## config.mk

```make
export PLATFORM = ihp-sg13g2
export DESIGN_NAME = nes_pad_emulator_flat
export DESIGN_NICKNAME = d
export VERILOG_FILES = /design/src/rtl/nes_pad_emulator_if.sv /design/src/rtl/nes_pad_emulator.sv /design/src/flat_wrapper.sv
export SDC_FILE = /design/constraint.sdc
export NUM_CORES = 1
export LEC_CHECK = 0
export BUFFER_PORTS_ARGS = -buffer_cell sg13g2_buf_2
export CORE_ASPECT_RATIO = 1.1
export CORE_UTILIZATION = 45
export DETAILED_ROUTE_END_ITERATION = 7
export PLACE_DENSITY_LB_ADDON = 0.08
export SLEW_MARGIN = 20
export SYNTH_ARGS = -nofsm -noshare
export SYNTH_HDL_FRONTEND = slang
export SYNTH_SLANG_ARGS = --single-unit
```

## constraint.sdc

```tcl
create_clock -name clk -period 2 [get_ports clk]
set_clock_uncertainty 0.2 [all_clocks]
set_input_delay 0 -clock clk [delete_from_list [all_inputs] [get_ports clk]]
set_output_delay 0 -clock clk [all_outputs]
set_load 0.05 [all_outputs]
```

## src/rtl/nes_pad_emulator_if.sv

```systemverilog
// Host-facing pad link plus debounced status taps of the NES pad emulator.
interface nes_pad_emulator_if;
  logic       latch_in;
  logic       pulse_in;
  logic [7:0] buttons_in;
  logic       data_out;
  logic [7:0] buttons_db;
  logic       busy;
  logic       frame_done;
  logic       timeout;

  modport master (
    output latch_in, pulse_in, buttons_in,
    input  data_out, buttons_db, busy, frame_done, timeout
  );

  modport slave (
    input  latch_in, pulse_in, buttons_in,
    output data_out, buttons_db, busy, frame_done, timeout
  );
endinterface

```

## src/rtl/nes_pad_emulator.sv

```systemverilog
// 4021-style NES pad emulator: synchronizes host latch/pulse, debounces 8 buttons,
// snapshots them on latch and shifts them out active-low, one bit per host pulse.
module nes_pad_emulator #(
  parameter int   SYNC_STAGES     = 2,
  parameter int   DEBOUNCE_CYCLES = 50000,
  parameter int   TIMEOUT_CYCLES  = 1000000,
  parameter logic TAIL_BIT        = 1'b1
) (
  input logic               clk,
  input logic               reset,
  nes_pad_emulator_if.slave pad
);

  localparam int CW = (DEBOUNCE_CYCLES > 1) ? $clog2(DEBOUNCE_CYCLES) : 1;
  localparam int TW = (TIMEOUT_CYCLES > 1) ? $clog2(TIMEOUT_CYCLES) : 1;
  localparam logic [CW-1:0] DB_LAST = CW'(DEBOUNCE_CYCLES - 1);
  localparam logic [TW-1:0] TO_LAST = TW'(TIMEOUT_CYCLES - 1);

  typedef enum logic [1:0] {IDLE, LOAD, SHIFT, TAIL} state_e;

  logic [SYNC_STAGES-1:0]      latch_sync_q, pulse_sync_q;
  logic [SYNC_STAGES-1:0][7:0] btn_sync_q;
  logic                        latch_d1_q, pulse_d1_q;
  logic                        latch_s, pulse_s, latch_rise, latch_fall, pulse_rise;
  logic [7:0]                  raw_s;

  logic [7:0][CW-1:0] db_cnt_q, db_cnt_d;
  logic [7:0]         buttons_db_q, buttons_db_d;

  state_e        state_q, state_d;
  logic [7:0]    shift_q, shift_d;
  logic [2:0]    bit_idx_q, bit_idx_d;
  logic [TW-1:0] timer_q, timer_d;
  logic          data_out_q, data_out_d;
  logic          frame_done_q, frame_done_d;
  logic          timeout_q, timeout_d;

  // ---- synchronizers and edge detect ----
  always_ff @(posedge clk or negedge reset) begin
    if (!reset) begin
      latch_sync_q <= '0;
      pulse_sync_q <= '0;
      btn_sync_q   <= '0;
      latch_d1_q   <= 1'b0;
      pulse_d1_q   <= 1'b0;
    end else begin
      latch_sync_q <= {latch_sync_q[SYNC_STAGES-2:0], pad.latch_in};
      pulse_sync_q <= {pulse_sync_q[SYNC_STAGES-2:0], pad.pulse_in};
      btn_sync_q   <= {btn_sync_q[SYNC_STAGES-2:0], pad.buttons_in};
      latch_d1_q   <= latch_s;
      pulse_d1_q   <= pulse_s;
    end
  end

  assign latch_s    = latch_sync_q[SYNC_STAGES-1];
  assign pulse_s    = pulse_sync_q[SYNC_STAGES-1];
  assign raw_s      = btn_sync_q[SYNC_STAGES-1];
  assign latch_rise = latch_s & ~latch_d1_q;
  assign latch_fall = ~latch_s & latch_d1_q;
  assign pulse_rise = pulse_s & ~pulse_d1_q;

  // ---- per-button debounce: count only while raw disagrees with accepted level ----
  always_comb begin
    db_cnt_d     = db_cnt_q;
    buttons_db_d = buttons_db_q;
    for (int i = 0; i < 8; i++) begin
      if (raw_s[i] == buttons_db_q[i]) begin
        db_cnt_d[i] = '0;
      end else if (db_cnt_q[i] == DB_LAST) begin
        db_cnt_d[i]     = '0;
        buttons_db_d[i] = raw_s[i];
      end else begin
        db_cnt_d[i] = db_cnt_q[i] + 1'b1;
      end
    end
  end

  always_ff @(posedge clk or negedge reset) begin
    if (!reset) begin
      db_cnt_q     <= '0;
      buttons_db_q <= '0;
    end else begin
      db_cnt_q     <= db_cnt_d;
      buttons_db_q <= buttons_db_d;
    end
  end

  // ---- FSM: state register ----
  always_ff @(posedge clk or negedge reset) begin
    if (!reset) begin
      state_q      <= IDLE;
      shift_q      <= 8'hFF;
      bit_idx_q    <= '0;
      timer_q      <= '0;
      data_out_q   <= TAIL_BIT;
      frame_done_q <= 1'b0;
      timeout_q    <= 1'b0;
    end else begin
      state_q      <= state_d;
      shift_q      <= shift_d;
      bit_idx_q    <= bit_idx_d;
      timer_q      <= timer_d;
      data_out_q   <= data_out_d;
      frame_done_q <= frame_done_d;
      timeout_q    <= timeout_d;
    end
  end

  // ---- FSM: next state ----
  always_comb begin
    state_d   = state_q;
    shift_d   = shift_q;
    bit_idx_d = bit_idx_q;
    timer_d   = timer_q;
    unique case (state_q)
      IDLE, TAIL: begin
        if (latch_rise) state_d = LOAD;
      end
      LOAD: begin
        // Snapshot tracks buttons_db until latch falls, then is frozen for the frame.
        shift_d = ~buttons_db_q;
        if (latch_fall) begin
          state_d   = SHIFT;
          bit_idx_d = '0;
          timer_d   = '0;
        end
      end
      SHIFT: begin
        // A high latch here (even without a seen rise) restarts the frame; pulse dropped.
        if (latch_s) begin
          state_d = LOAD;
        end else if (pulse_rise) begin
          shift_d = {1'b1, shift_q[7:1]};
          timer_d = '0;
          if (bit_idx_q == 3'd7) state_d   = TAIL;
          else                   bit_idx_d = bit_idx_q + 3'd1;
        end else if (timer_q == TO_LAST) begin
          state_d = IDLE;
        end else begin
          timer_d = timer_q + 1'b1;
        end
      end
      default: state_d = IDLE;
    endcase
  end

  // ---- FSM: outputs ----
  always_comb begin
    data_out_d   = (state_q == LOAD || state_q == SHIFT) ? shift_q[0] : TAIL_BIT;
    frame_done_d = (state_q == SHIFT) && !latch_s && pulse_rise && (bit_idx_q == 3'd7);
    timeout_d    = (state_q == SHIFT) && !latch_s && !pulse_rise && (timer_q == TO_LAST);
  end

  assign pad.data_out   = data_out_q;
  assign pad.buttons_db = buttons_db_q;
  assign pad.busy       = (state_q != IDLE);
  assign pad.frame_done = frame_done_q;
  assign pad.timeout    = timeout_q;

endmodule

```

## src/flat_wrapper.sv

```systemverilog
// flat-port wrapper written by rule: the top's interface ports become plain ports
module nes_pad_emulator_flat 
#(
  parameter int   SYNC_STAGES     = 2,
  parameter int   DEBOUNCE_CYCLES = 50000,
  parameter int   TIMEOUT_CYCLES  = 1000000,
  parameter logic TAIL_BIT        = 1'b1
)
  (clk, reset, pad_latch_in, pad_pulse_in, pad_buttons_in, pad_data_out, pad_buttons_db, pad_busy, pad_frame_done, pad_timeout);
  nes_pad_emulator_if pad_i ();
  input logic clk;
  input logic reset;
  input wire logic [$bits(pad_i.latch_in)-1:0] pad_latch_in;
  input wire logic [$bits(pad_i.pulse_in)-1:0] pad_pulse_in;
  input wire logic [$bits(pad_i.buttons_in)-1:0] pad_buttons_in;
  output wire logic [$bits(pad_i.data_out)-1:0] pad_data_out;
  output wire logic [$bits(pad_i.buttons_db)-1:0] pad_buttons_db;
  output wire logic [$bits(pad_i.busy)-1:0] pad_busy;
  output wire logic [$bits(pad_i.frame_done)-1:0] pad_frame_done;
  output wire logic [$bits(pad_i.timeout)-1:0] pad_timeout;
  assign pad_i.latch_in = pad_latch_in;
  assign pad_i.pulse_in = pad_pulse_in;
  assign pad_i.buttons_in = pad_buttons_in;
  assign pad_data_out = pad_i.data_out;
  assign pad_buttons_db = pad_i.buttons_db;
  assign pad_busy = pad_i.busy;
  assign pad_frame_done = pad_i.frame_done;
  assign pad_timeout = pad_i.timeout;
  nes_pad_emulator #(.SYNC_STAGES(SYNC_STAGES), .DEBOUNCE_CYCLES(DEBOUNCE_CYCLES), .TIMEOUT_CYCLES(TIMEOUT_CYCLES), .TAIL_BIT(TAIL_BIT)) u_core (.clk(clk), .reset(reset), .pad(pad_i));
endmodule
```

==> results.toml, run 1 <==
[detailed_routing]
route.metal4.wl_um = 532
drcViolationCount = 0
wl_per_cell_um = 23.33
drt_wl_total_um = 23510
ant_nets = 0
dr.pass1.iters = 4
via_per_inst = 6.128
metal2_length_um = 12890
via_count = 6177
drt_iter0_drc = 189
dr_wl_metal3_um = 10060

[critical_path]
crit_path_max_incr_delay_ns = 0.37
worstPathCellList = "nand4_1 > nor4_1 > nand4_1 > and4_1 > o21ai_1"
cp-end-kind = "flip-flop"
start_kind = "flip-flop"
crit_arrival_ns = 1.72
crit_top_cell = "nand4_1"
crit_slowest_cell = "nand4_1"
crit_type = "reg2reg"
cp_max_fo = 8
cp_data_required_time_ns = 2.04
reg2regPathDepth = 5

[floorplanning]
ioPinCount = 24
die-area_um2 = 51740
die_w_um = 218.5
die_h_um = 236.8
num_tap_cells = 0
start_util = 0.4548
rows = 53
coreArea_um2 = 36640

[job]
cap_violations = 0

[global_route]
grt-ovfl-total = 0
grt_use_total = 0.06377
grt_pass1_wl_um = 39740
first_global_vias = 6587
grt_antenna_before_repair = 0
grt_max_degree = 17

[clocking]
cts_tree = "built"
cts_setup_buffers = 0
cts-root-buf = "buf_8"
ctsResizeCount = 0
cts_made_buffers = 49
cts_sinks = 194
clk_latency_ns = 0.37
cts.path.max_buffers = 3
clkTransAtPathRegs_ns = 0.03
htree_levels = 5

[logic_synthesis]
avgSynthCellArea_um2 = 18.60
ys_ff_latch = 194
ys_types = 35
ys_seq_area_frac = 0.5703
yosysWarningCount = 1
synth_cells = 896
synth_nets = 908
mappedNetlistArea_um2 = 16660
synthFlopType = "dfrbpq_1"

[power]
vdd_drop_max_v = 0.007134
p_per_area_nw_per_um2 = 505.3
power_leakage_nw = 1214

[timing]
drv_fanout = 1
rsz0062_at_grt = "false"
hold_viol = 1
period_needed_ns = 1.678
worst_slack_ns = 0.3221
tightest_slew_ns = 0.4843
max_freq_ghz = 0.5960
whs_ns = -0.003071
slew_headroom = 0.8069
fin_crit_sh = 0.8390
tns_ns = 0
finalMaxSlewViolations = 0
finalSetupViolCount = 0

[finish]
syn_to_final_growth_pct = 12.89
nets = 1020
layoutNonFillerInstCount = 1008
diodes = 0
utilization = 0.5134
drive_gt1_frac = 0.08929

[placed_design]
dp_cells = 928
pre_cts_ws_ns = 0.2866
place_congestion = 0.4593
port_buffers = 23
dp_hpwl_um = 16830

[outcome]
violations = "negative hold slack, max-fanout violations"
status = "finished, violations left"

[min_path]
hold_depth = 0
min_path_type = "reg2reg"
==> state kept, by name (all words and copies together) (netlist names), 3 cells and up <==
| signal | flops |
|---|---|
| u_core.db_cnt_q | 128 |
| u_core.timer_q | 20 |
| u_core.btn_sync_q | 8 |
| u_core.pad.buttons_db | 8 |
| u_core.raw_s | 8 |
| u_core.shift_q | 8 |
| u_core.bit_idx_q | 3 |
==> cell usage in the layout, fill, tap and decap left out, drive strengths merged <==
cell         netlist  final
buf               45    126
or2                6      6
nand2b            13     13
a21o               2      2
a21oi             16     16
o21ai             13     13
nor2b             11     11
nand4             45     45
inv               32     34
dfrbpq           194    194
nor4              22     22
xnor2             68     68
xor2              65     65
and2               8      8
or4                2      2
dlygate4sd3        0     29
nand2             81     81
mux2              25     25
nand3             35     35
nand3b             3      3
nor2             158    158
a22oi              1      1
nor3              35     35
and3               7      7
and4               7      7
or3                2      2
==> synthesized netlist by cell type, types with 2 or more instances <==
cell      count  area [um^2]
a21o_1        2        25.40
a21oi_1      16        145.2
and2_1        8        72.58
and3_1        7        88.91
and4_1        7        101.6
buf_1        25        181.4
buf_2        12        108.9
buf_4         6        87.09
dfrbpq_1    194         9504
inv_1        32        174.2
mux2_1       24        435.5
nand2_1      81        587.9
nand2b_1     12        108.9
nand3_1      35        317.5
nand3b_1      3        38.10
nand4_1      45        489.9
nor2_1      157         1139
nor2b_1      11        99.79
nor3_1       34        308.4
nor4_1       12        130.6
nor4_2       10        217.7
o21ai_1      13        117.9
or2_1         6        54.43
or4_1         2        29.03
xnor2_1      68        987.0
xor2_1       65        943.5
==> timing repair <==
action / 4_1_cts / 5_1_grt
hold buffers: 29 / 0
endpoints found under the hold margin: 48 / 0
endpoints found under the setup margin: 0 / 0
==> routing by layer <==
| metal | global-route usage | vias up | part of all wire |
|---|---|---|---|
| Metal4 | 0.0001736 | 2 | 0.023 |
| Metal5 | 0 | - | 0.0011 |
| Metal1 | - | 3347 | - |
| Metal3 | 0.09834 | 79 | 0.43 |
| Metal2 | 0.1643 | 2749 | 0.55 |
==> final timing paths <==
| check | start | end | slack (ns) |
|---|---|---|---|
| min | u_core.btn_sync_q[7] | u_core.raw_s[7] | -0.003 |
| max | u_core.timer_q[0] | u_core.timer_q[2] | 0.32 |
| max reg2reg | u_core.timer_q[0] | u_core.timer_q[2] | 0.32 |
| min in group asynchronous | reset | u_core.db_cnt_q[104] | 0.05 |
| max in group asynchronous | reset | u_core.timer_q[19] | 0.88 |
| min reg2reg | u_core.btn_sync_q[7] | u_core.raw_s[7] | -0.003 |
==> layout make-up <==
cell class / instances / area, um^2
Clock buffer: 49 / 1504
Clock inverter: 2 / 10.89
Timing Repair Buffer: 106 / 1080
Inverter: 32 / 174.2
Sequential cell: 194 / 9504
Fill cell: 2037 / 17830
Multi-Input combinational cell: 625 / 6539
==> worst max-delay path, delay by kind of cell (launching register included) <==
family           cells  cell delay, ns
AO/OA/AOI/OAI        1            0.09
AND/OR/NAND/NOR      4            1.00
flip-flops           1            0.26
==> report_power, final <==
part,switching (mW),internal (mW)
registers,0.0824,5.38
logic,0.295,0.223
clock network,1.15,2.37
total,1.53,7.98
==> cell families after synthesis <==
logic type	synth area share
AND/OR/NAND/NOR	0.2313
multiplexers	0.02733
AO/OA/AOI/OAI	0.01796
buffers and inverters	0.03724
flip-flops	0.5703
XOR/XNOR	0.1159
==> stage by stage <==
| step | total power [mW] | instance area, um^2 | hold slack, ns |
|---|---|---|---|
| 2_1_floorplan | 5.899 | 16660 | -0.1678 |
| 6_report | 9.505 | 18810 | -0.003071 |
| 5_1_grt | 9.816 | 18810 | 0.002105 |
| 3_5_place_dp | 5.994 | 16820 | -0.1083 |
| 4_1_cts | 9.593 | 18810 | 0.0005651 |
| 3_3_place_gp | 5.973 | 16820 | -0.1094 |
(Power assumes the default switching activity.)
==> inputs of run 2 (changes only) <==
==> constraint.sdc (replaced) <==
create_clock -name clk -period 1.5 [get_ports clk]
set_clock_uncertainty 0.2 [all_clocks]
set_input_delay 0 -clock clk [delete_from_list [all_inputs] [get_ports clk]]
set_output_delay 0 -clock clk [all_outputs]
set_load 0.05 [all_outputs]
==> run 2 against run 1 <==
Count of clock-buffer cells in the layout did not move. The flow still finishes with violations (negative hold slack, max-fanout violations). Utilization increased by 0.49 points. Sequential power increased by 33%. Critical endpoint unchanged. Via count rose by 1.3%. Critical path type unchanged. Worst setup slack lost 0.25 ns. Clock power grew 33%. Worst hold slack worse by 0.00074 ns. Maximum frequency is 17% higher. Cell count up 2.3%. Die area is the same.
==> results.toml, run 2 (synthesis results as in run 1) <==
[finish]
final_cell_mix = "dfrbpq_1, nor2_1, nand2_1"
top_register = "u_core.db_cnt_q"
drive_gt1_frac = 0.09408
postLayoutCellArea_um2 = 18990
nets = 1043
diodes = 0
largest_reg_flops = 128
layoutNonFillerInstCount = 1031
syn_to_final_growth_pct = 13.97
fillerInstances = 2019
final_common_cell = "dfrbpq_1"
utilization = 0.5183
top_regs = "u_core.db_cnt_q: 128 flops, u_core.timer_q: 20 flops"

[min_path]
min_path_type = "reg2reg"
hold_depth = 0

[placed_design]
dp_hpwl_um = 17300
pre_cts_ws_ns = 0.05926
dp_cells = 948
dpl_cell_area_um2 = 17000
place_congestion = 0.4578
port_buffers = 23

[timing]
tightest_slew_ns = 0.2711
hold_viol = 3
whs_ns = -0.003814
slew_headroom = 0.8919
drv_fanout = 1
rsz0062_at_grt = "false"
finalSetupViolCount = 0
finalMaxSlewViolations = 0
tns_ns = 0
fin_crit_sh = 0.9523
max_freq_ghz = 0.7001
worst_slack_ns = 0.07159
period_needed_ns = 1.428

[power]
swShare = 0.1604
power_leakage_nw = 1210
clock_power_share = 0.368
vdd_drop_max_v = 0.01604
p_per_area_nw_per_um2 = 669.9
p_int_mw = 10.68
power_frac_seq = 0.571
p_sw_mw = 2.040
p_total_mw = 12.72
pwr-share-comb = 0.060

[detailed_routing]
via_per_inst = 6.069
drcViolationCount = 0
dr.pass1.iters = 4
wl_per_cell_um = 23.08
via_count = 6257
drt_wl_total_um = 23800
drt_iter0_drc = 274
ant_nets = 0

[clocking]
htree_levels = 5
cts_sinks = 194
cts.path.max_buffers = 3
clkTransAtPathRegs_ns = 0.03
cts_made_buffers = 49
cts_tree = "built"
cts-root-buf = "buf_8"
clk_latency_ns = 0.37

[critical_path]
cp_data_required_time_ns = 1.53
cp-end-kind = "flip-flop"
reg2regPathDepth = 6
crit_type = "reg2reg"
cp_max_fo = 7
crit_arrival_ns = 1.46
start_kind = "flip-flop"

[global_route]
grt_pass1_wl_um = 39900
grtUsagemetal2 = 0.1658
grt_use_total = 0.06359
first_global_vias = 6742
use_metal4 = 0
grt_antenna_before_repair = 0
use_metal3 = 0.09663
grt-ovfl-total = 0
grt_busiest_layer = "Metal2"
grt_max_degree = 17

[floorplanning]
ioPinCount = 24
coreArea_um2 = 36640
die_w_um = 218.5
num_tap_cells = 0
die-area_um2 = 51740
die_h_um = 236.8
rows = 53
start_util = 0.4548

[outcome]
status = "finished, violations left"
violations = "negative hold slack, max-fanout violations"

[job]
cap_violations = 0
## run 2: cell types whose count changed in the layout (fill, tap and decap cells not counted), sizes merged
cell	delta
buf	+27
dlygate4sd3	-4
## run 2: layout make-up
cell class | count | area (um^2) | share of cell area
inverters | 32 | 174.2 | 0.009172
flip-flops and latches | 194 | 9504 | 0.5004
clock inverters | 2 | 10.89 | 0.0005732
multi-input cells | 625 | 6546 | 0.3447
clock buffers | 49 | 1504 | 0.07920
repair buffers | 129 | 1252 | 0.06592
## run 2: critical path, cell delays in order (launching register included)
cell	delay, ns
dfrbpq_1	0.23
nand3_1	0.17
nor4_1	0.17
nand4_1	0.15
buf_1	0.16
and4_1	0.13
o21ai_1	0.09
## run 2: final timing paths
kind,from,slack [ns],to
max,u_core.timer_q[5],0.07,u_core.timer_q[2]
min,u_core.btn_sync_q[0],-0.004,u_core.raw_s[0]
max reg2reg,u_core.timer_q[5],0.07,u_core.timer_q[2]
min reg2reg,u_core.btn_sync_q[0],-0.004,u_core.raw_s[0]
max in group asynchronous,reset,0.49,u_core.timer_q[4]
min in group asynchronous,reset,0.16,u_core.btn_sync_q[3]
## run 2: power by group through the flow
stage	registers [mW]	clock network [mW]	logic (mW)
6_report	7.27	4.69	0.769
2_1_floorplan	7.30	0	0.568
4_1_cts	7.27	4.78	0.755
3_3_place_gp	7.32	0	0.693
3_5_place_dp	7.33	0	0.714
5_1_grt	7.28	4.99	0.851
## run 2: per-layer routing
metal,vias to the layer above,routed length [um]
Metal5,-,0
Metal4,0,336
Metal3,70,10170
Metal2,2794,13290
Metal1,3393,-
## run 2: repair_timing
| action | CTS | global route |
|---|---|---|
| setup buffers | 0 | 7 |
| hold buffers | 25 | 0 |
| endpoints found under the setup margin | 0 | 14 |
| gates resized for setup | 0 | 2 |
| endpoints found under the hold margin | 51 | 0 |
==> inputs of run 3 (changes only) <==
--- a/config.mk
+++ b/config.mk
@@ -6,7 +6,6 @@
 export NUM_CORES = 1
 export LEC_CHECK = 0
 export BUFFER_PORTS_ARGS = -buffer_cell sg13g2_buf_2
-export CORE_ASPECT_RATIO = 1.1
 export CORE_UTILIZATION = 45
 export DETAILED_ROUTE_END_ITERATION = 7
 export PLACE_DENSITY_LB_ADDON = 0.08
==> constraint.sdc (replaced) <==
create_clock -name clk -period 1.2 [get_ports clk]
set_clock_uncertainty 0.2 [all_clocks]
set_input_delay 0 -clock clk [delete_from_list [all_inputs] [get_ports clk]]
set_output_delay 0 -clock clk [all_outputs]
set_load 0.05 [all_outputs]
==> run 3 against run 2 <==
The flow finishes with violations (negative hold slack, max-fanout violations, negative setup slack). Global-route usage up 0.67 points. Utilization increased by 8.9 points. Worst hold slack improved by 0.0023 ns. Sequential power increased by 25%. Count of clock-buffer cells in the layout up 2. Die area about the same. Register-to-register slack worse by 0.21 ns. Worst setup slack worse by 0.21 ns. Non-clock buffer count grew 256.
==> results.toml, run 3 (synthesis results as in run 1) <==
[floorplanning]
die_h_um = 227.4
die-area_um2 = 51720
start_util = 0.4592
die_w_um = 227.4
num_tap_cells = 0
rows = 50
ioPinCount = 24
coreArea_um2 = 36290

[timing]
tightest_slew_ns = 0.2188
fin_crit_sh = 1.116
whs_ns = -0.001557
worst_slack_ns = -0.1395
finalMaxSlewViolations = 0
hold_viol = 1
drv_fanout = 1
period_needed_ns = 1.339
rsz0062_at_grt = "true"
max_freq_ghz = 0.7466
finalSetupViolCount = 42
slew_headroom = 0.9127

[finish]
fillerInstances = 1817
diodes = 0
syn_to_final_growth_pct = 32.22
final_common_cell = "buf_1"
largest_reg_flops = 128
drive_gt1_frac = 0.2351
final_cell_mix = "buf_1, dfrbpq_1, nor2_1"
top_regs = "u_core.db_cnt_q: 128 flops, u_core.timer_q: 20 flops"
nets = 1299
top_register = "u_core.db_cnt_q"
utilization = 0.6072

[clocking]
cts.path.max_buffers = 3
cts_sinks = 194
cts-root-buf = "buf_8"
clkTransAtPathRegs_ns = 0.03
cts_tree = "built"
htree_levels = 5
cts_made_buffers = 49
clk_latency_ns = 0.37

[outcome]
status = "finished, violations left"
violations = "negative hold slack, max-fanout violations, negative setup slack"

[power]
vdd_drop_max_v = 0.01877
p_per_area_nw_per_um2 = 745.3
power_leakage_nw = 1045
p_total_mw = 16.42

[placed_design]
dp_hpwl_um = 19480
place_congestion = 0.4581
port_buffers = 23
pre_cts_ws_ns = -0.1291

[global_route]
grt_antenna_before_repair = 0
grt_use_total = 0.07030
first_global_vias = 7478
grt_pass1_wl_um = 44600
grt_max_degree = 17
grt-ovfl-total = 0

[detailed_routing]
via_per_inst = 5.562
dr.pass1.iters = 4
drcViolationCount = 0
wl_per_cell_um = 21.23
via_count = 7169
drt_wl_total_um = 27370
ant_nets = 0
drt_iter0_drc = 292

[critical_path]
crit_type = "reg2reg"
reg2regPathDepth = 7
cp_data_required_time_ns = 1.25
cp_max_fo = 6
cp-end-kind = "flip-flop"
start_kind = "flip-flop"
crit_arrival_ns = 1.39

[min_path]
min_path_type = "reg2reg"
hold_depth = 0

[job]
cap_violations = 0
## run 3: worst paths after layout
check                                     start                  endpoint  slack [ns]
min in group asynchronous                 reset      u_core.db_cnt_q[121]        0.14
hold reg to reg            u_core.btn_sync_q[0]           u_core.raw_s[0]      -0.002
max in group asynchronous                 reset  u_core.pad.buttons_db[3]        0.28
hold / removal             u_core.btn_sync_q[0]           u_core.raw_s[0]      -0.002
setup reg to reg              u_core.timer_q[1]        u_core.timer_q[14]       -0.14
setup / recovery              u_core.timer_q[1]        u_core.timer_q[14]       -0.14
## run 3: what timing repair did
| item | in CTS | in global routing |
|---|---|---|
| hold endpoints to repair | 61 | 0 |
| pin swaps | 38 | 88 |
| gates resized for setup | 28 | 143 |
| endpoints found under the setup margin | 72 | 127 |
| hold buffers | 28 | 0 |
| setup buffers | 17 | 46 |
| gates cloned | 0 | 0 |
## run 3: report_power, final
| group | switching [mW] | total, mW | internal, mW |
|---|---|---|---|
| clock | 1.93 | 5.91 | 3.98 |
| combinational | 0.673 | 1.43 | 0.759 |
| sequential | 0.0879 | 9.08 | 8.99 |
| total | 2.69 | 16.4 | 13.7 |
## run 3: worst max-delay path: stages, from the launching register on
cell      delay [ns]
dfrbpq_2        0.19
nand4_1         0.14
buf_4           0.13
buf_1           0.07
or3_2           0.22
nor4_2          0.12
xnor2_1         0.12
nor2_1          0.05
## run 3: final cells by class
type | instances | area [um^2] | area share
clock buffers | 51 | 1519 | 0.06893
clock inverters | 2 | 10.89 | 0.0004941
inverters | 32 | 176.0 | 0.007988
multi-input cells | 625 | 6995 | 0.3175
flip-flops and latches | 194 | 9556 | 0.4337
repair buffers | 385 | 3776 | 0.1714
## run 3: metrics by stage
stage	area (um^2)	hold slack (ns)	cells	TNS [ns]
after floorplan	16770	-0.1678	896	-0.7082
after global placement	18780	-0.1089	1147	-1.047
after detailed placement	18780	-0.1088	1147	-2.161
after CTS	21010	0.001150	1243	-1.768
after global routing	22030	0.009296	1289	-7.568
final	22030	-0.001557	1289	-2.510
## run 3: metal layers
metal	vias up	GRT usage	routed length, um
Metal1	3924	-	-
Metal2	3170	0.1837	16240
Metal3	75	0.1056	10740
Metal4	0	0	386
Metal5	-	0	0
